This design was run with a modified .lib file in place of the original IHP SG13G2 PDK's. Gate delays, capacitances and power were changed (see the excerpt below), so these are not the results of the original IHP SG13G2. The PDK's .lef, .gds and wire RC files are unchanged.

<file path="config.mk">
export PLATFORM = ihp-sg13g2
export DESIGN_NAME = fetch_unit
export DESIGN_NICKNAME = d
export VERILOG_FILES = /design/src/rtl/fetch_unit.sv
export SDC_FILE = /design/constraint.sdc
export NUM_CORES = 1
export LEC_CHECK = 0
export BUFFER_PORTS_ARGS = -buffer_cell sg13g2_buf_2
export CAP_MARGIN = 20
export CORE_MARGIN = 20
export CORE_UTILIZATION = 49
export DETAILED_ROUTE_END_ITERATION = 10
export LIB_FILES = /design/modified/sg13g2_stdcell_typ_1p20V_25C.lib
export PLACE_DENSITY = 0.79
export SYNTH_ARGS = -nofsm -noshare
export SYNTH_HDL_FRONTEND = slang
export SYNTH_SLANG_ARGS = --single-unit
</file>
<file path="constraint.sdc">
create_clock -name clk -period 1.4 [get_ports clk]
set_input_delay 0.21 -clock clk [delete_from_list [all_inputs] [get_ports clk]]
set_output_delay 0.21 -clock clk [all_outputs]
set_load 0.03 [all_outputs]
</file>
<file path="src/rtl/fetch_unit.sv">
// fetch_unit: instruction-fetch stage in front of insMem.
// Owns the PC, issues the instruction address, and captures returned words
// into a small prefetch FIFO. The controller consumes them over valid/ack.
// Supports PC redirect with flush, fetch halt, and wrap at the memory end.
module fetch_unit #(
  parameter int ADDR_W    = 10,
  parameter int INS_W     = 16,
  parameter int DEPTH     = 2,
  parameter int MEM_DEPTH = 1000
) (
  input  logic              clk,
  input  logic              rst,
  output logic [ADDR_W-1:0] address,
  input  logic [INS_W-1:0]  instruction,
  output logic [INS_W-1:0]  ir,
  output logic [ADDR_W-1:0] ir_pc,
  output logic              ir_valid,
  input  logic              ir_ack,
  input  logic              redirect_en,
  input  logic [ADDR_W-1:0] redirect_addr,
  input  logic              halt,
  output logic              addr_fault
);

  localparam int PTR_W = (DEPTH > 1) ? $clog2(DEPTH) : 1;
  localparam int CNT_W = $clog2(DEPTH + 1);

  // Last legal address and the exclusive upper bound. The bound is one bit
  // wider so that a MEM_DEPTH equal to 2**ADDR_W still compares correctly.
  localparam logic [ADDR_W-1:0] LAST_ADDR = ADDR_W'(MEM_DEPTH - 1);
  localparam logic [ADDR_W:0]   ADDR_LIM  = (ADDR_W + 1)'(MEM_DEPTH);
  localparam logic [CNT_W-1:0]  CNT_FULL  = CNT_W'(DEPTH);

  // Architectural state
  logic [ADDR_W-1:0] pc_q, pc_d;
  logic [CNT_W-1:0]  count_q, count_d;
  logic [PTR_W-1:0]  rd_ptr_q, rd_ptr_d;
  logic [PTR_W-1:0]  wr_ptr_q, wr_ptr_d;
  logic              addr_fault_q, addr_fault_d;
  logic [INS_W-1:0]  ins_buf_q [DEPTH];
  logic [INS_W-1:0]  ins_buf_d [DEPTH];
  logic [ADDR_W-1:0] pc_buf_q  [DEPTH];
  logic [ADDR_W-1:0] pc_buf_d  [DEPTH];

  // Handshake qualifiers
  logic valid_s;
  logic pop_s;
  logic push_s;
  logic target_ok_s;

  assign valid_s     = (count_q != {CNT_W{1'b0}});
  assign pop_s       = ir_ack & valid_s;
  // A push can also happen on a full buffer when the head leaves this cycle,
  // which keeps throughput at one instruction per cycle.
  assign push_s      = ~redirect_en & ~halt & ((count_q < CNT_FULL) | pop_s);
  assign target_ok_s = ({1'b0, redirect_addr} < ADDR_LIM);

  // Next-state computation: redirect flushes and reloads PC, otherwise push/pop.
  always_comb begin
    pc_d         = pc_q;
    count_d      = count_q;
    rd_ptr_d     = rd_ptr_q;
    wr_ptr_d     = wr_ptr_q;
    addr_fault_d = addr_fault_q;
    ins_buf_d    = ins_buf_q;
    pc_buf_d     = pc_buf_q;

    if (redirect_en) begin
      // Flush: any ack this cycle is dropped along with the buffered entries.
      count_d  = {CNT_W{1'b0}};
      rd_ptr_d = {PTR_W{1'b0}};
      wr_ptr_d = {PTR_W{1'b0}};
      if (target_ok_s) begin
        pc_d = redirect_addr;
      end else begin
        // Out-of-range target: park at 0 so address stays legal, and flag it.
        pc_d         = {ADDR_W{1'b0}};
        addr_fault_d = 1'b1;
      end
    end else begin
      if (push_s) begin
        ins_buf_d[wr_ptr_q] = instruction;
        pc_buf_d[wr_ptr_q]  = pc_q;
        wr_ptr_d            = wr_ptr_q + PTR_W'(1);
        if (pc_q == LAST_ADDR) begin
          pc_d = {ADDR_W{1'b0}};
        end else begin
          pc_d = pc_q + ADDR_W'(1);
        end
      end else begin
        pc_d = pc_q;
      end

      if (pop_s) begin
        rd_ptr_d = rd_ptr_q + PTR_W'(1);
      end else begin
        rd_ptr_d = rd_ptr_q;
      end

      case ({push_s, pop_s})
        2'b10:   count_d = count_q + CNT_W'(1);
        2'b01:   count_d = count_q - CNT_W'(1);
        default: count_d = count_q;
      endcase
    end
  end

  // State registers with synchronous reset overriding every other input.
  always_ff @(posedge clk) begin
    if (rst) begin
      pc_q         <= {ADDR_W{1'b0}};
      count_q      <= {CNT_W{1'b0}};
      rd_ptr_q     <= {PTR_W{1'b0}};
      wr_ptr_q     <= {PTR_W{1'b0}};
      addr_fault_q <= 1'b0;
      for (int i = 0; i < DEPTH; i++) begin
        ins_buf_q[i] <= {INS_W{1'b0}};
        pc_buf_q[i]  <= {ADDR_W{1'b0}};
      end
    end else begin
      pc_q         <= pc_d;
      count_q      <= count_d;
      rd_ptr_q     <= rd_ptr_d;
      wr_ptr_q     <= wr_ptr_d;
      addr_fault_q <= addr_fault_d;
      ins_buf_q    <= ins_buf_d;
      pc_buf_q     <= pc_buf_d;
    end
  end

  // Outputs come straight from state: no bypass from the memory input.
  assign address    = pc_q;
  assign ir         = ins_buf_q[rd_ptr_q];
  assign ir_pc      = pc_buf_q[rd_ptr_q];
  assign ir_valid   = valid_s;
  assign addr_fault = addr_fault_q;

endmodule

</file>
<file path="ihp-sg13g2_excerpts/config.mk">
# From ihp-sg13g2/config.mk (excerpt)
# A value set with ?= is a default, which the design's own settings replace.
export DONT_USE_CELLS += \
sg13g2_lgcp_1 \
sg13g2_sighold \
sg13g2_slgcp_1 \
sg13g2_dfrbp_2
export IO_PLACER_V ?= Metal2
export IO_PLACER_H ?= Metal3
export MIN_ROUTING_LAYER    ?= Metal2
export MAX_ROUTING_LAYER    ?= Metal5
</file>
<file path="ihp-sg13g2_excerpts/tech.lef">
# From ihp-sg13g2/lef/sg13g2_tech.lef (excerpt)
LAYER Metal1
  TYPE ROUTING ;
  DIRECTION HORIZONTAL ;
  PITCH 0.42 ;
  WIDTH 0.16 ;
END Metal1
LAYER Metal2
  TYPE ROUTING ;
  DIRECTION VERTICAL ;
  PITCH 0.48 ;
  WIDTH 0.20 ;
END Metal2
LAYER Metal3
  TYPE ROUTING ;
  DIRECTION HORIZONTAL ;
  PITCH 0.42 ;
  WIDTH 0.20 ;
END Metal3
LAYER Metal4
  TYPE ROUTING ;
  DIRECTION VERTICAL ;
  PITCH 0.48 ;
  WIDTH 0.20 ;
END Metal4
LAYER Metal5
  TYPE ROUTING ;
  DIRECTION HORIZONTAL ;
  PITCH 0.42 ;
  WIDTH 0.20 ;
END Metal5
# From ihp-sg13g2/lef/sg13g2_stdcell.lef (excerpt)
SITE CoreSite
  CLASS CORE ;
  SIZE 0.48 BY 3.78 ;
END CoreSite
</file>
<file path="ihp-sg13g2_excerpts/setRC.tcl">
# From ihp-sg13g2/setRC.tcl (excerpt)
# kohm/um and pF/um, for estimates until the routed wires are extracted.
set_layer_rc -layer Metal2 -resistance 2.53519E-03 -capacitance 1.69121E-04
set_layer_rc -layer Metal3 -resistance 1.54329E-03 -capacitance 1.82832E-04
set_layer_rc -layer Metal4 -resistance 6.31424E-04 -capacitance 1.66454E-04
set_layer_rc -layer Metal5 -resistance 6.84051E-04 -capacitance 8.57431E-05
set_wire_rc -signal -resistance 2.07259E-03 -capacitance 1.73072E-04
set_wire_rc -clock -resistance 2.48603E-03 -capacitance 1.44812E-04
</file>
<file path="ihp-sg13g2_excerpts/modified/cells.lib">
/* modified .lib: these are not the original PDK's values */
/* An excerpt, not the whole library; the values are the modified ones that the flow read. Cells:
   for some kinds of gate, the type with the most instances after synthesis of the first run. Some
   cells of the worst setup path after layout of the first run are included. Delay tables are given
   for some arcs of that path, cut to the rows and columns near its slews and loads. Where several
   tables fit an arc's edges, the slowest sets its delay; tables that set no delay on this path are
   left out. Further tables are examples, with their first few index points only. Other cells,
   attributes and tables are omitted. */
/* /design/modified/sg13g2_stdcell_typ_1p20V_25C.lib (modified) */
library (sg13g2_stdcell_typ_1p20V_25C) {
  delay_model : table_lookup;
  capacitive_load_unit (1,pf);
  leakage_power_unit : "1pW";
  time_unit : "1ns";
  voltage_unit : "1V";
  input_threshold_pct_fall : 50;
  input_threshold_pct_rise : 50;
  nom_voltage : 1.2;
  output_threshold_pct_fall : 50;
  output_threshold_pct_rise : 50;
  slew_lower_threshold_pct_fall : 20;
  slew_lower_threshold_pct_rise : 20;
  slew_upper_threshold_pct_fall : 80;
  slew_upper_threshold_pct_rise : 80;
  power_lut_template (POWER_7x7ds1) {
    variable_1 : input_transition_time;
    variable_2 : total_output_net_capacitance;
  }
  lu_table_template (TIMING_DELAY_7x7ds1) {
    variable_1 : input_net_transition;
    variable_2 : total_output_net_capacitance;
  }
  power_lut_template (passive_POWER_7x1ds1) {
    variable_1 : input_transition_time;
  }
  cell (sg13g2_a21oi_1) {
    area : 9.072;
    cell_leakage_power : 109.898;
    pin (Y) {
      direction : "output";
      function : "!((A1*A2)+B1)";
      timing () {
        related_pin : "A1";
        timing_sense : negative_unate;
        timing_type : combinational;
        cell_rise (TIMING_DELAY_7x7ds1) {
          index_1 ("0.0186, 0.0966");
          index_2 ("0.001, 0.0234, 0.039");
          values ( \
            "0.0666125, 0.253758, 0.381605", \
            "0.10316, 0.29985, 0.428299" \
          );
        }
      }
    }
    pin (A1) {
      direction : "input";
      capacitance : 0.00382768;
      rise_capacitance : 0.00379212;
      fall_capacitance : 0.00386324;
    }
    pin (A2) {
      direction : "input";
      capacitance : 0.00387285;
      rise_capacitance : 0.00393169;
      fall_capacitance : 0.00381401;
    }
    pin (B1) {
      direction : "input";
      capacitance : 0.00365543;
      rise_capacitance : 0.00374498;
      fall_capacitance : 0.00356589;
    }
  }
  cell (sg13g2_and2_1) {
    area : 9.072;
    cell_leakage_power : 72.9333;
    pin (X) {
      direction : "output";
      function : "(A*B)";
      timing () {
        related_pin : "A";
        timing_sense : positive_unate;
        timing_type : combinational;
        cell_rise (TIMING_DELAY_7x7ds1) {
          index_1 ("0.0186, 0.0966");
          index_2 ("0.001, 0.0234, 0.039");
          values ( \
            "0.0861867, 0.175607, 0.232421", \
            "0.128033, 0.218719, 0.275434" \
          );
        }
      }
    }
    pin (A) {
      direction : "input";
      capacitance : 0.00256799;
      rise_capacitance : 0.00256981;
      fall_capacitance : 0.00256615;
    }
    pin (B) {
      direction : "input";
      capacitance : 0.00256148;
      rise_capacitance : 0.00261539;
      fall_capacitance : 0.00250757;
    }
  }
  cell (sg13g2_buf_1) {
    area : 7.2576;
    cell_leakage_power : 63.9839;
    pin (X) {
      direction : "output";
      function : "A";
    }
    pin (A) {
      direction : "input";
      capacitance : 0.00217285;
      rise_capacitance : 0.00220102;
      fall_capacitance : 0.00214469;
    }
  }
  cell (sg13g2_buf_2) {
    area : 9.072;
    pin (X) {
      direction : "output";
      function : "A";
      timing () {
        related_pin : "A";
        timing_sense : positive_unate;
        timing_type : combinational;
        cell_fall (TIMING_DELAY_7x7ds1) {
          index_1 ("0.0186, 0.0966");
          index_2 ("0.001, 0.0468");
          values ( \
            "0.066542, 0.133599", \
            "0.106088, 0.174562" \
          );
        }
      }
    }
    pin (A) {
      direction : "input";
      capacitance : 0.00251449;
      rise_capacitance : 0.00255648;
      fall_capacitance : 0.0024725;
    }
  }
  cell (sg13g2_buf_4) {
    area : 14.5152;
    pin (X) {
      direction : "output";
      function : "A";
      timing () {
        related_pin : "A";
        timing_sense : positive_unate;
        timing_type : combinational;
        cell_rise (TIMING_DELAY_7x7ds1) {
          index_1 ("0.0186, 0.0966, 0.174");
          index_2 ("0.001, 0.0936");
          values ( \
            "0.0772403, 0.159654", \
            "0.122693, 0.206396", \
            "0.154855, 0.241254" \
          );
        }
      }
    }
    pin (A) {
      direction : "input";
      capacitance : 0.00355406;
      rise_capacitance : 0.00370483;
      fall_capacitance : 0.00340331;
    }
  }
  cell (sg13g2_dfrbpq_1) {
    area : 48.9888;
    cell_leakage_power : 433.939;
    pin (Q) {
      direction : "output";
      function : "IQ";
    }
    pin (CLK) {
      direction : "input";
      capacitance : 0.00310204;
      rise_capacitance : 0.00332567;
      fall_capacitance : 0.00284114;
      internal_power () {
        rise_power (passive_POWER_7x1ds1) {
          index_1 ("0.0186, 0.0966, 0.174");
          values ( \
            "0.0144713, 0.0139653, 0.0139998" \
          );
        }
      }
    }
    pin (D) {
      direction : "input";
      capacitance : 0.00158997;
      rise_capacitance : 0.00157867;
      fall_capacitance : 0.00160129;
    }
    pin (RESET_B) {
      direction : "input";
      capacitance : 0.00569706;
      rise_capacitance : 0.00570818;
      fall_capacitance : 0.00568779;
    }
    ff (IQ,IQN) {
      clear : "RESET_B'";
      clocked_on : "CLK";
      next_state : "D";
    }
  }
  cell (sg13g2_dfrbpq_2) {
    area : 50.8032;
    pin (Q) {
      direction : "output";
      function : "IQ";
      timing () {
        related_pin : "CLK";
        timing_sense : non_unate;
        timing_type : rising_edge;
        cell_rise (TIMING_DELAY_7x7ds1) {
          index_1 ("0.0186, 0.0966, 0.174");
          index_2 ("0.001, 0.0468");
          values ( \
            "0.190926, 0.272739", \
            "0.233732, 0.315535", \
            "0.263015, 0.3448" \
          );
        }
      }
    }
    pin (CLK) {
      direction : "input";
      capacitance : 0.00311255;
      rise_capacitance : 0.00333656;
      fall_capacitance : 0.0028512;
    }
    pin (D) {
      direction : "input";
      capacitance : 0.00159407;
      rise_capacitance : 0.00158293;
      fall_capacitance : 0.00160523;
    }
    pin (RESET_B) {
      direction : "input";
      capacitance : 0.00574641;
      rise_capacitance : 0.00575801;
      fall_capacitance : 0.00573674;
    }
    ff (IQ,IQN) {
      clear : "RESET_B'";
      clocked_on : "CLK";
      next_state : "D";
    }
  }
  cell (sg13g2_inv_1) {
    area : 5.4432;
    cell_leakage_power : 28.9815;
    pin (Y) {
      direction : "output";
      function : "!(A)";
      timing () {
        related_pin : "A";
        timing_sense : negative_unate;
        timing_type : combinational;
        cell_rise (TIMING_DELAY_7x7ds1) {
          index_1 ("0.0186, 0.0966");
          index_2 ("0.001, 0.0234, 0.039");
          values ( \
            "0.0220042, 0.0908397, 0.137107", \
            "0.0426217, 0.136296, 0.184406" \
          );
        }
      }
    }
    pin (A) {
      direction : "input";
      capacitance : 0.00367034;
      rise_capacitance : 0.00373658;
      fall_capacitance : 0.00360411;
    }
  }
  cell (sg13g2_mux2_1) {
    area : 18.144;
    cell_leakage_power : 142.877;
    pin (X) {
      direction : "output";
      function : "(!S*A0)+(S*A1)";
      timing () {
        related_pin : "S";
        timing_sense : negative_unate;
        timing_type : combinational;
        when : "(A0 * !A1)";
        cell_fall (TIMING_DELAY_7x7ds1) {
          index_1 ("0.0186, 0.0966");
          index_2 ("0.001, 0.0234, 0.039");
          values ( \
            "0.133063, 0.196497, 0.231179", \
            "0.165112, 0.228477, 0.263276" \
          );
        }
      }
      internal_power () {
        related_pin : "S";
        rise_power (POWER_7x7ds1) {
          index_1 ("0.0186, 0.0966, 0.174");
          index_2 ("0.001, 0.0234");
          values ( \
            "0.0122536, 0.0127674", \
            "0.0121303, 0.0126181", \
            "0.0120882, 0.0124804" \
          );
        }
      }
    }
    pin (A0) {
      direction : "input";
      capacitance : 0.00322544;
      rise_capacitance : 0.00327469;
      fall_capacitance : 0.00317617;
    }
    pin (A1) {
      direction : "input";
      capacitance : 0.00334615;
      rise_capacitance : 0.0033952;
      fall_capacitance : 0.00329709;
    }
    pin (S) {
      direction : "input";
      capacitance : 0.00585836;
      rise_capacitance : 0.00591204;
      fall_capacitance : 0.00580467;
    }
  }
  cell (sg13g2_nand2_1) {
    area : 7.2576;
    cell_leakage_power : 45.4975;
    pin (Y) {
      direction : "output";
      function : "!(A*B)";
      timing () {
        related_pin : "A";
        timing_sense : negative_unate;
        timing_type : combinational;
        cell_rise (TIMING_DELAY_7x7ds1) {
          index_1 ("0.0186, 0.0966, 0.174");
          index_2 ("0.001, 0.0234, 0.039");
          values ( \
            "0.0270344, 0.103364, 0.154814", \
            "0.0520097, 0.15412, 0.207406", \
            "0.0644734, 0.194337, 0.253986" \
          );
        }
      }
      internal_power () {
        related_pin : "B";
        rise_power (POWER_7x7ds1) {
          index_1 ("0.0186, 0.0966, 0.174");
          index_2 ("0.001, 0.0234");
          values ( \
            "0.00297313, 0.00319801", \
            "0.00274062, 0.00299052", \
            "0.00291794, 0.00289653" \
          );
        }
      }
    }
    pin (A) {
      direction : "input";
      capacitance : 0.00291479;
      rise_capacitance : 0.00295692;
      fall_capacitance : 0.00287266;
    }
    pin (B) {
      direction : "input";
      capacitance : 0.0030079;
      rise_capacitance : 0.00312699;
      fall_capacitance : 0.0028888;
    }
  }
  cell (sg13g2_nor2_1) {
    area : 7.2576;
    cell_leakage_power : 80.4358;
    pin (Y) {
      direction : "output";
      function : "!(A+B)";
      timing () {
        related_pin : "A";
        timing_sense : negative_unate;
        timing_type : combinational;
        cell_rise (TIMING_DELAY_7x7ds1) {
          index_1 ("0.0186, 0.0966");
          index_2 ("0.001, 0.0234");
          values ( \
            "0.0616634, 0.254188", \
            "0.0964476, 0.299939" \
          );
        }
      }
    }
    pin (A) {
      direction : "input";
      capacitance : 0.00325353;
      rise_capacitance : 0.00322303;
      fall_capacitance : 0.00328402;
    }
    pin (B) {
      direction : "input";
      capacitance : 0.00312339;
      rise_capacitance : 0.00320226;
      fall_capacitance : 0.00304451;
    }
  }
  cell (sg13g2_o21ai_1) {
    area : 9.072;
    cell_leakage_power : 86.1152;
    pin (Y) {
      direction : "output";
      function : "!((A1+A2)*B1)";
      timing () {
        related_pin : "A1";
        timing_sense : negative_unate;
        timing_type : combinational;
        cell_rise (TIMING_DELAY_7x7ds1) {
          index_1 ("0.0186, 0.0966, 0.174");
          index_2 ("0.001, 0.0234, 0.039");
          values ( \
            "0.0614942, 0.205737, 0.304505", \
            "0.0877204, 0.235549, 0.334578", \
            "0.104773, 0.261064, 0.360455" \
          );
        }
      }
    }
    pin (A1) {
      direction : "input";
      capacitance : 0.003911;
      rise_capacitance : 0.00401845;
      fall_capacitance : 0.00380355;
    }
    pin (A2) {
      direction : "input";
      capacitance : 0.0038751;
      rise_capacitance : 0.00409195;
      fall_capacitance : 0.00365825;
    }
    pin (B1) {
      direction : "input";
      capacitance : 0.00372317;
      rise_capacitance : 0.00382756;
      fall_capacitance : 0.00361878;
    }
  }
  cell (sg13g2_or2_1) {
    area : 9.072;
    cell_leakage_power : 109.15;
    pin (X) {
      direction : "output";
      function : "(A+B)";
      timing () {
        related_pin : "A";
        timing_sense : positive_unate;
        timing_type : combinational;
        cell_rise (TIMING_DELAY_7x7ds1) {
          index_1 ("0.0186, 0.0966, 0.174");
          index_2 ("0.001, 0.0234, 0.039");
          values ( \
            "0.069331, 0.150479, 0.203902", \
            "0.115042, 0.196834, 0.250322", \
            "0.144521, 0.227383, 0.28082" \
          );
        }
      }
    }
    pin (A) {
      direction : "input";
      capacitance : 0.00266625;
      rise_capacitance : 0.00265604;
      fall_capacitance : 0.00267645;
    }
    pin (B) {
      direction : "input";
      capacitance : 0.00248089;
      rise_capacitance : 0.00253688;
      fall_capacitance : 0.00242489;
    }
  }
  cell (sg13g2_tiehi) {
    area : 7.2576;
    cell_leakage_power : 36.5816;
    pin (L_HI) {
      direction : "output";
      function : "1";
    }
  }
  cell (sg13g2_xnor2_1) {
    area : 14.5152;
    cell_leakage_power : 99.3312;
    pin (Y) {
      direction : "output";
      function : "!(A^B)";
      timing () {
        related_pin : "A";
        timing_sense : non_unate;
        timing_type : combinational;
        cell_rise (TIMING_DELAY_7x7ds1) {
          index_1 ("0.0186, 0.0966");
          index_2 ("0.001, 0.0234");
          values ( \
            "0.0799623, 0.27403", \
            "0.120449, 0.321317" \
          );
        }
      }
    }
    pin (A) {
      direction : "input";
      capacitance : 0.0053407;
      rise_capacitance : 0.00537223;
      fall_capacitance : 0.00530917;
    }
    pin (B) {
      direction : "input";
      capacitance : 0.00483389;
      rise_capacitance : 0.00485413;
      fall_capacitance : 0.00481366;
    }
  }
}
</file>
(results with the modified .lib)
# Use of the excerpt's cells after synthesis of the first run
[synth_cells_by_type]
columns = ["cell", "count", "area_um2"]
rows = [
  ["nand2_1", 93, 675.0],
  ["dfrbpq_1", 67, 3282.2],
  ["a21oi_1", 39, 353.8],
  ["mux2_1", 26, 471.7],
  ["nor2_1", 16, 116.1],
  ["o21ai_1", 13, 117.9],
  ["buf_1", 11, 79.8],
  ["buf_2", 7, 63.5],
  ["and2_1", 6, 54.4],
  ["inv_1", 4, 21.8],
  ["or2_1", 3, 27.2],
  ["buf_4", 2, 29.0],
  ["xnor2_1", 1, 14.5],
  ["tiehi", 1, 7.3],
  ["types not in the excerpt (21)", 90, 1180.8],
  ["total", 379, 6495.2],
]

# Slew, load and delay along the final worst setup path of the first run
# Extracted parasitics: loads include the wires, and delays are computed at the effective capacitance, not at the whole load.
[layout_launch]
path_type = "register to output"
launch_clock_arrival_ns = 0.3562
[layout_path_arcs]
columns = ["cell", "arc", "edges", "input_wire_delay_ns", "in_slew_ns", "output_load_pF", "cell_delay_ns"]
rows = [
  ["dfrbpq_2", "CLK to Q", "rise to rise", 0.0000, 0.0362, 0.0442, 0.2771],
  ["buf_4", "A to X", "rise to rise", 0.0010, 0.1132, 0.0562, 0.1791],
  ["mux2_1", "S to X", "rise to fall", 0.0010, 0.0792, 0.0084, 0.1788],
  ["buf_2", "A to X", "fall to fall", 0.0001, 0.0470, 0.0320, 0.1264],
]
[layout_path_end]
arrival_time_ns = 1.1202
required_ns = 1.1900
path_slack_ns = 0.0698

(results with the modified .lib)
==> results of run 1 <==
-- layout make-up --
type,instances,area share [%]
inverters,4,0.255
multi-input cells,281,34.4
tie cells,67,5.69
flip-flops and latches,67,38.5
clock buffers,32,6.96
repair buffers,124,14.2
-- state kept, by name, summed over array words and instances (netlist names) --
| name | count |
|---|---|
| ins_buf_q | 32 |
| pc_buf_q | 20 |
| address | 10 |
| count_q | 2 |
| addr_fault | 1 |
| rd_ptr_q | 1 |
| wr_ptr_q | 1 |
-- cell families (layout without fill, tap and decap cells) --
group | after synthesis | count (layout) | share of synthesized area (%)
AND/OR/NAND/NOR | 171 | 171 | 22.3
AO/OA/AOI/OAI | 82 | 82 | 13.5
flip-flops | 67 | 67 | 50.5
buffers and inverters | 30 | 160 | 5.84
multiplexers | 26 | 26 | 7.26
XOR/XNOR | 2 | 2 | 0.447
other | 1 | 67 | 0.112
-- metrics by stage --
stage / total power [mW] / setup TNS (ps) / area, µm² / utilization, %
2_1_floorplan: 3.80 / 0 / 6990 / -
3_3_place_gp: 3.92 / 0 / 7760 / 61.7
3_5_place_dp: 3.93 / -28.9 / 7760 / 61.7
4_1_cts: 5.92 / -112 / 8400 / 66.8
5_1_grt: 6.05 / -56.7 / 8550 / 68.0
6_report: 5.91 / 0 / 8550 / 68.0
-- worst register-to-register path, stage delays in order, from the launching register on --
cell and delay [ps]:
dfrbpq_2 210, nor2b_2 130, nor3_2 140, buf_2 150, and2_2 160, buf_8 100
buf_8 90, nand2_2 80, a21oi_2 110
-- final timing paths --
check	cells past startpoint	end	slack, ps	from
setup / recovery	3	ir[15]	70	rd_ptr_q
setup reg to reg	8	pc_buf_q[8]	70	count_q[1]
hold reg to reg	2	ins_buf_q[14]	370	ins_buf_q[14]
hold / removal	3	address[6]	60	redirect_addr[6]
-- layer usage --
metal | up-vias | wire length (µm) | part of all wire [%] | track usage (%)
Metal5 | - | 0 | 0 | 0
Metal4 | 0 | 339 | 2.6 | 0
Metal3 | 56 | 5400 | 42 | 11.2
Metal2 | 1380 | 7250 | 56 | 20.1
Metal1 | 1642 | - | - | -
-- power by group --
part	internal, mW	switching, mW
sequential	3.48	0.0259
combinational	0.172	0.232
clock	1.42	0.582
-- timing repair --
| item | 4_1_cts | 5_1_grt |
|---|---|---|
| setup buffers | 1 | 0 |
| gates resized for setup | 6 | 32 |
| pin swaps | 0 | 8 |
| endpoints found under the setup margin | 35 | 69 |
-- layout by cell type (no fill, tap or decap), drive strengths merged, types with 3 or more instances in the layout --
master	count
buf	156
nand2	114
tiehi	67
dfrbpq	67
a21oi	59
mux2	26
nor2	18
o21ai	13
a22oi	9
nor3	8
nand3	6
and2	6
inv	4
nand2b	3
or2	3
nand3b	3
nor2b	3
==> metrics list, run 1 <==
- Critical Path AT: 1120 ps
* Area of combinational cells with multiple inputs: 0.00294 mm²
- The later pin in the worst-skew pair is clocked with a latency of 360 ps.
* Placeable core area: 0.0126 mm²
- Global routing used 7.55% of the available tracks.
- 69 I/O pins were placed.
- The total overflow left after global routing is 0.
- Critical-path cell with the highest stage delay: dfrbpq_2
- The number of failing hold endpoints at the final stage is 0.
- The number of antenna diodes in the final layout is 0.
* Inserted Clock Buffers: 17
- Library cell used as clock root buffer: buf_4
- Crit path cell chain: buf_4, mux2_1, buf_2
* First DRT Iteration DRCs: 217
- Layout-stage area growth over the synthesis result: 31.6%
* Worst Path Max Fanout: 7
- On the worst path, the slowest cell contributes a delay of 280 ps.
* Routability cong.: 0.523
* Leakage: 203 nW
* Ranking of synthesized cells by area: dfrbpq_1 51%, nand2_1 10%, mux2_1 7.3%
- Post-route antenna net violation count: 0
- Final worst clock skew: 8.18 ps
- Result of the run: finished, violations left
- Max Cap Violations: 0
- Kind of critical path: reg -> out
- Combined buffer and inverter count along the critical path: 2
- Clock transition time at the flip-flop clock pins of the worst setup and hold paths: 40 ps
- Number of instances in the placed design: 542
- Startpoint types: flop
- Via Count: 3078
* Count of buffers from port buffering: 68
- Share of synthesized area occupied by flip-flops and latches: 50.5%
- IR analysis of the VDD net gives a maximum drop of 9.74 mV.
* Estimated wirelength of the detail-placed design: 10100 µm
- After detailed routing, the average wire length per cell comes to 22.6 µm.
- TritonCTS Sinks: 67
- DR vias/cell: 5.35
* Gate count after technology mapping: 379
- The synthesized design contains 67 register bits.
- Setup repair after global routing could not meet its margin everywhere.
- Filler cell count in the final layout: 605
- In the post-synthesis netlist, the cell with the most instances is nand2_1.
- At the end of the flow, the number of nets in the layout was 593.
- Final worst hold slack: 59.8 ps
- Power density normalized to cell area: 691 mW/mm²
- Final worst slack: 69.8 ps
* Buffers from clock root to sink, at most: 2
* Most common flop cell mapped by yosys: dfrbpq_1
* Worst slew margin relative to its limit: 88.3%
* Kind of cell with the highest combined delay on the critical path: buffers and inverters
* Post-detailed-routing wire length: 13000 µm
- The biggest area contributor in the post-synthesis netlist is dfrbpq_1.
* Warnings from Yosys: 1
* Worst slew pin tran: 293 ps
- Max Freq: 752 MHz
* Die W: 155 µm
* Top cells by count, synth: 93 x nand2_1, 67 x dfrbpq_1, 39 x a21oi_1, 26 x mux2_1, 21 x nand2_2
- Post-CTS Hold Buffers: 0
* Final routed DRC violation total: 0
* Type of the most critical hold path: in -> reg
* Area of the mapped netlist: 0.00650 mm²
- Worst slack at placement: -9.70 ps
* Violated checks: max-fanout violations
* H-tree Lvls: 4
- The worst setup path is captured at a primary output.
- Initial antenna violation count: 0
* Wire length of the first global-routing pass: 20400 µm
- Once the floorplan was initialized, standard cells occupied 51.7% of the core.
- After floorplanning, the core was divided into 29 placement rows.
- Of the cells placed in the final design, the portion with a size suffix greater than 1 is 33.9%.
- Setup violations remaining at the end of the flow were counted as 0.
- Average cell area after synthesis: 17.1 µm²
* Die H: 155 µm
* # Taps: 0
- Entering global routing, the biggest net connects 17 pins.
- The die covers 0.0241 mm².
- Via count of the first global-routing pass: 3225
- Number of max-fanout violations in the final report: 1
* First drt pass iteration count: 4
* Clock period minus final worst setup slack: 1330 ps
- Area share of the largest cell type after synthesis: 50.5%
- For the worst setup path, the data required time is 1190 ps.
* Cell variety after synth: 35
- Registers take 0.00329 mm².
- TritonCTS clock tree: done
- Final-report max-slew violation count: 0
- The worst path uses 95.0% of the clock period.
- Final cell count without fillers: 575
Power figures use the tool's default switching activity.
==> inputs of run 2 (changes only) <==
--- a/config.mk
+++ b/config.mk
@@ -5,13 +5,15 @@
 export SDC_FILE = /design/constraint.sdc
 export NUM_CORES = 1
 export LEC_CHECK = 0
+export ABC_AREA = 1
 export BUFFER_PORTS_ARGS = -buffer_cell sg13g2_buf_2
 export CAP_MARGIN = 20
 export CORE_MARGIN = 20
 export CORE_UTILIZATION = 49
+export CTS_BUF_LIST = sg13g2_buf_4
 export DETAILED_ROUTE_END_ITERATION = 10
 export LIB_FILES = /design/modified/sg13g2_stdcell_typ_1p20V_25C.lib
-export PLACE_DENSITY = 0.79
+export PLACE_DENSITY = 0.72
 export SYNTH_ARGS = -nofsm -noshare
 export SYNTH_HDL_FRONTEND = slang
 export SYNTH_SLANG_ARGS = --single-unit
(results with the modified .lib)
==> run 2 against run 1 <==
Compared with the run above: the flow still finishes with violations (max-fanout violations); clock-buffer cell count shrank 2; largest power group unchanged; utilization shrank 1.6 points; sequential share of layout area grew 1.1 points; critical path depth grew 2; sequential power is essentially flat; largest cell class unchanged; cell area shrank 2.8%; die area shrank 0.91%.
==> metrics list, run 2 <==
* Share of synthesized area occupied by flip-flops and latches: 51.2%
- Combined buffer and inverter count along the critical path: 3
- Library cell used as clock root buffer: buf_4
* Library cell with the highest instance count after synthesis: o21ai_1
* Peak supply drop: 8.32 mV
- After detailed routing, the number of remaining DRC violations is 0.
* Power density normalized to cell area: 655 mW/mm²
- Kind of critical path: reg -> out
- The finished cells cover 0.00831 mm².
* Type of the most critical hold path: in -> reg
* Average cell area after synthesis: 14.3 µm²
* Maximum cell stage delay along the critical path: 280 ps
* Crit path cell chain: buf_8, buf_8, nand2_1, o21ai_1, buf_2
- The count of nets left with antenna violations once routing finished came out at 0.
- Final Hold Violating Endpoints: 0
* Worst Path Max Fanout: 8
* Initial antenna violation count: 0
* Die Footprint: 0.0238 mm²
* Final worst slack: 103 ps
* Cell variety after synth: 23
- The first global-routing pass estimated 19500 µm of wire.
- The synthesized design contains 67 register bits.
- After detailed routing, the average wire length per cell comes to 18.6 µm.
- Final cell count without fillers: 650
- Die W: 154 µm
- First DRT Iteration DRCs: 117
- Worst slew margin relative to its limit: 89.3%
- The run finished, with violations left.
- After detailed routing, the total wire length is 12100 µm.
- Clock period minus final worst setup slack: 1300 ps
* Largest register FFs: 32
* Final worst clock skew: 5.64 ps
- After floorplanning, the core was divided into 29 placement rows.
- Worst slew pin tran: 268 ps
* # Taps: 0
- Max Cap Violations: 0
- The max-fanout violation count is 1.
- Total chip power: 5.44 mW
- Post-CTS Hold Buffers: 0
- Max Freq: 771 MHz
- The total area inside the core boundary comes to 0.0125 mm².
- H-tree Lvls: 4
- CTS saw 67 sinks.
* Critical path data required time: 1190 ps
* Type of destination of the critical path: primary output
* Share of the clock period used by the worst path after layout: 92.7%
* R2R Path Start: address[0]
- Gate count after technology mapping: 450
- ins_buf_q holds more flip-flops than any other register.
* FF-to-FF End: address[7]
- Critical Path Most Common Cell: buf_8
- After synthesis, the most frequently instantiated cells are 102 x o21ai_1, 88 x inv_1, 67 x dfrbpq_1, 61 x nand2_1, 56 x a21oi_1.
- The kind of cell with the highest combined delay along the critical path is buffers and inverters.
- After detailed routing, the number of vias per cell comes to 4.94.
* Net count, final: 670
- Number of stages on the worst hold path: 3
* Post-detailed-placement cell area: 0.00773 mm²
* First drt pass iteration count: 4
- Clock-pin slew was measured on the worst setup and hold paths at 50 ps.
- Amount of wire on Metal3 after detailed routing: 4980 µm
- The most used flip-flop cell after synthesis is dfrbpq_1.
* Via Count: 3214
- The post-route netlist has 21.8% of its cells at a drive strength greater than 1.
- From synthesis to final layout, the design area changed by 29.5%.
- Routability-driven placement finished with a final weighted congestion of 0.505.
* Final-report max-slew violation count: 0
- By area the synthesized netlist is led by dfrbpq_1 51%, o21ai_1 14%, a21oi_1 7.9%.
- Counting along the longest clock path gives a buffer depth of 2.
- Detailed-routing wirelength on Metal2: 6850 µm
* Worst slack at placement: -35.5 ps
* Starting density of the core: 51.2%
- Top library cells by usage in the layout, fill and taps aside: 102 x o21ai_1, 88 x inv_1, 81 x buf_2
- Warnings from Yosys: 1
- For the worst flop-to-flop path, the logic depth is 10.
* Via count of the first global-routing pass: 3251
- In this run the most critical hold path is launched from instruction[5].
- In this run, placement finished with an instance count of 615.
- Buffers placed on the I/O ports in this run total 68.
- Maximum number of pins on one net before global-route repair: 17
- Critical-path cell with the highest stage delay: dfrbpq_2
* Metal4 routed WL: 258 µm
- Area of the mapped netlist: 0.00642 mm²
* Violated checks: max-fanout violations
- Final number of setup-violating endpoints: 0
- Critical Path AT: 1090 ps
- In this run the count of I/O pins placed on the die edge is 69.
* RSZ-0062 raised after global routing: yes
- Area share of the largest cell type after synthesis: 51.2%
* Filler cell count in the final layout: 688
- Most area-hungry cell type in the Yosys netlist: dfrbpq_1
- Leading cell type in the layout, fill and taps excluded: o21ai_1
* Flop-to-flop setup slack: 130 ps
- Number of antenna repair diodes: 0
* Die H: 154 µm
- Estimated wirelength of the detail-placed design: 9730 µm
- The path with the worst hold slack has its endpoint at ins_buf_q[21].
- TritonCTS clock tree: done
* All-Layer GR Usage: 7.12%
* Residual overflow from global routing: 0
* Startpoint types: flop
- Inserted Clock Buffers: 17
- Leakage: 196 nW
- At the later pin of the worst-skew pair, clock insertion delay measures 310 ps.
-- run 2: how the worst max path moves through the flow --
stage	slack (ps)	from	depth (start not counted)	endpoint
3_5_place_dp	-40	redirect_en	9	ins_buf_q[30]
4_1_cts	10	rd_ptr_q	5	ir[2]
6_report	100	rd_ptr_q	5	ir[2]
3_3_place_gp	30	redirect_en	11	address[8]
2_1_floorplan	0.03	address[0]	10	address[7]
5_1_grt	-7	rd_ptr_q	5	ir[2]
-- run 2: metrics by stage --
| step | util (%) | TNS, ps | hold WS (ps) |
|---|---|---|---|
| 6_report | 66.3 | 0 | 135 |
| 4_1_cts | 65.4 | 0 | 122 |
| 2_1_floorplan | - | 0 | 328 |
| 3_5_place_dp | 61.8 | -40.9 | 346 |
| 3_3_place_gp | 61.8 | 0 | 339 |
| 5_1_grt | 66.3 | -6.94 | 104 |
-- run 2: kinds of logic after synthesis --
| logic type | count (synthesis) | share of synthesized area, % |
|---|---|---|
| AOI/OAI and AO/OA | 161 | 22.9 |
| buffers and inverters | 118 | 12.6 |
| and+or+nand+nor | 103 | 13.2 |
| DFF | 67 | 51.2 |
| other | 1 | 0.113 |
-- run 2: timing repair --
action	4_1_cts	5_1_grt
resized for setup	1	19
setup buffers	2	3
endpoints found under the setup margin	21	24
pin swaps	0	0
-- run 2: where the power goes --
group          internal, mW  total [mW]  switching (mW)
clock network         0.905        1.41           0.510
logic                 0.199       0.487           0.289
registers              3.51        3.54          0.0282
-- run 2: tightest hold or removal path, stage by stage --
cell and delay (ps):
buf_2 70, o21ai_1 80, a21oi_1 50
-- run 2: layout make-up --
| class | count | area [µm²] | share of cell area, % |
|---|---|---|---|
| tie | 67 | 486 | 5.85 |
| timing repair buffer | 131 | 1270 | 15.3 |
| clock buffer | 30 | 435 | 5.24 |
| inverter | 91 | 504 | 6.07 |
| multi-input combinational | 264 | 2330 | 28.0 |
| sequential | 67 | 3290 | 39.6 |
-- run 2: routing by layer --
metal   vias up  share of wire [%]  global-route usage [%]
Metal1     1807                  -                       -
Metal2     1356                 57                    18.7
Metal3       51                 41                    10.7
Metal4        0                2.1                       0
Metal5        -                  0                       0
==> inputs of run 3 (changes only) <==
--- a/config.mk
+++ b/config.mk
@@ -9,11 +9,12 @@
 export BUFFER_PORTS_ARGS = -buffer_cell sg13g2_buf_2
 export CAP_MARGIN = 20
 export CORE_MARGIN = 20
-export CORE_UTILIZATION = 49
+export CORE_UTILIZATION = 52
 export CTS_BUF_LIST = sg13g2_buf_4
+export CTS_CLUSTER_DIAMETER = 60
 export DETAILED_ROUTE_END_ITERATION = 10
 export LIB_FILES = /design/modified/sg13g2_stdcell_typ_1p20V_25C.lib
-export PLACE_DENSITY = 0.72
+export PLACE_DENSITY = 0.76
 export SYNTH_ARGS = -nofsm -noshare
 export SYNTH_HDL_FRONTEND = slang
 export SYNTH_SLANG_ARGS = --single-unit
(results with the modified .lib)
==> run 3 against run 2 <==
Compared with the run above: the run still ends with max-fanout violations unresolved; clock-buffer cell count unchanged; final cell count is 0.77% lower; via count rose by 0.84%.
==> metrics list, run 3 (same netlist as run 2, synthesis figures left out) <==
- Number of antenna repair diodes: 0
* Io pins: 69
- The worst setup path is launched from a flop.
- CTS placed an instance of buf_4 at the clock tree root.
- For this run, the detailed router's first-pass iteration total came to 4.
- The flow ran to the end, but the final reports show violations.
* Worst slew margin relative to its limit: 89.1%
- After global routing the overflow that remains totals 0.
- The register with the most flip-flops in the final layout is ins_buf_q.
* Worst slew pin tran: 274 ps
* Final Hold Violating Endpoints: 0
- Final routed DRC violation total: 0
- In this run the worst path has a maximum fanout of 8.
- In this run the worst hold path is classified as in -> reg.
- In the finished design, the share of the clock period the worst path needs comes to 93.3%.
- In this run, placement finished with an instance count of 614.
- TritonCTS clock tree: done
- The floorplan step defined a die boundary enclosing 0.0228 mm².
- At the end of routability-driven placement, the weighted congestion stood at 0.529.
- Largest register FFs: 32
* Kind of critical path: reg -> out
- After legalization and detailed placement, the total HPWL measured 9580 µm.
- DR vias/cell: 5.02
- Clock period minus final worst setup slack: 1310 ps
* Final number of setup-violating endpoints: 0
* Type of destination of the critical path: primary output
- The die is 151 µm tall.
- Critical path data required time: 1190 ps
* Wire length of the first global-routing pass: 19100 µm
- Counting along the longest clock path gives a buffer depth of 2.
- Static timing analysis puts the maximum clock frequency at 766 MHz.
* Final worst clock skew: 5.65 ps
* Initial antenna violation count: 0
* Top library cells by usage in the layout, fill and taps aside: 102 x o21ai_1, 88 x inv_1, 78 x buf_2
* RSZ-0062 raised after global routing: yes
- Peak supply drop: 9.24 mV
- Power density normalized to cell area: 660 mW/mm²
* Leading cell type in the layout, fill and taps excluded: o21ai_1
- Post-route antenna net violation count: 0
* Post-detailed-routing wire length: 11800 µm
- Via Count: 3241
* TritonCTS Sinks: 67
- Final cell count without fillers: 645
- The max-fanout violation count is 1.
* Post-detailed-route wirelength per cell: 18.3 µm
- During placement, the flow inserted port buffers numbering 68.
* Skew-Pair Late Insertion Delay: 310 ps
- Layout-stage area growth over the synthesis result: 27.9%
- Max-cap violations in this run came to 0.
- The final reports fail on max-fanout violations.
- Die W: 151 µm
- Critical Path AT: 1100 ps
* Via count of the first global-routing pass: 3253
* # Taps: 0
* Net count, final: 665
- Starting density of the core: 54.7%
- The final max-slew violation count came to 0.
- Cells with a size suffix above 1 make up 20.8% of the layout.
* H-tree Lvls: 4
- Inserted Clock Buffers: 17
- Summed over all cells, the static leakage comes to 170 nW.
* Placeable core area: 0.0117 mm²
- After clock tree synthesis, the clock-pin slew on the worst setup and hold paths is 50 ps.
- The first routing iteration left 105 violations.
- Global routing used 7.34% of the available tracks.
- Buffers inserted to repair hold after CTS numbered 0.
- Setup Total Neg Slack: 0 ps
* Rows: 28
- Entering global routing, the biggest net connects 17 pins.
==> run 3: metal layers <==
layer | global-route usage, % | wire length, µm | vias to the layer above
Metal1 | - | - | 1800
Metal2 | 19.3 | 6600 | 1381
Metal3 | 11.0 | 4960 | 60
Metal4 | 0 | 261 | 0
Metal5 | 0 | 0 | -
==> run 3: final timing paths <==
check	cells after the start	endpoint	slack, ps	startpoint
max	5	ir_pc[5]	90	rd_ptr_q
min	3	ins_buf_q[21]	140	instruction[5]
max reg2reg	9	address[8]	110	address[7]
min reg2reg	2	ins_buf_q[4]	360	ins_buf_q[4]
==> run 3: through the flow <==
| step | instance area, µm² | total power, mW | hold slack, ps | util [%] | worst slack [ps] |
|---|---|---|---|---|---|
| after floorplan | 6890 | 3.90 | 328 | - | 0.0252 |
| after global placement | 7710 | 4.05 | 337 | 65.7 | 20.6 |
| after detailed placement | 7710 | 4.06 | 346 | 65.7 | -10.8 |
| after CTS | 8160 | 5.44 | 127 | 69.5 | 31.2 |
| after global routing | 8210 | 5.56 | 119 | 69.9 | -26.5 |
| final | 8210 | 5.42 | 137 | 69.9 | 93.8 |
==> run 3: where the power goes <==
part	switching [mW]	internal [mW]	total, mW
clock	0.493	0.904	1.40
sequential	0.0256	3.51	3.54
combinational	0.289	0.195	0.484
total	0.808	4.61	5.42
==> run 3: area by class of cell <==
cell class              count  area [µm²]
clock buffers              30         435
fillers                   611        3530
inverters                  91         504
multi-input cells         264        2320
flip-flops and latches     67        3280
tie cells                  67         486
repair buffers            126        1180
==> run 3: critical path: stages (launching register included) <==
cell and delay (ps):
dfrbpq_2 260, buf_8 120, buf_4 120, nand2_1 70, o21ai_1 60, buf_2 160
==> run 3: what timing repair did <==
item                       CTS  global route
setup endpoints to repair   13            17
resized for setup            5             7
setup buffers                0             1
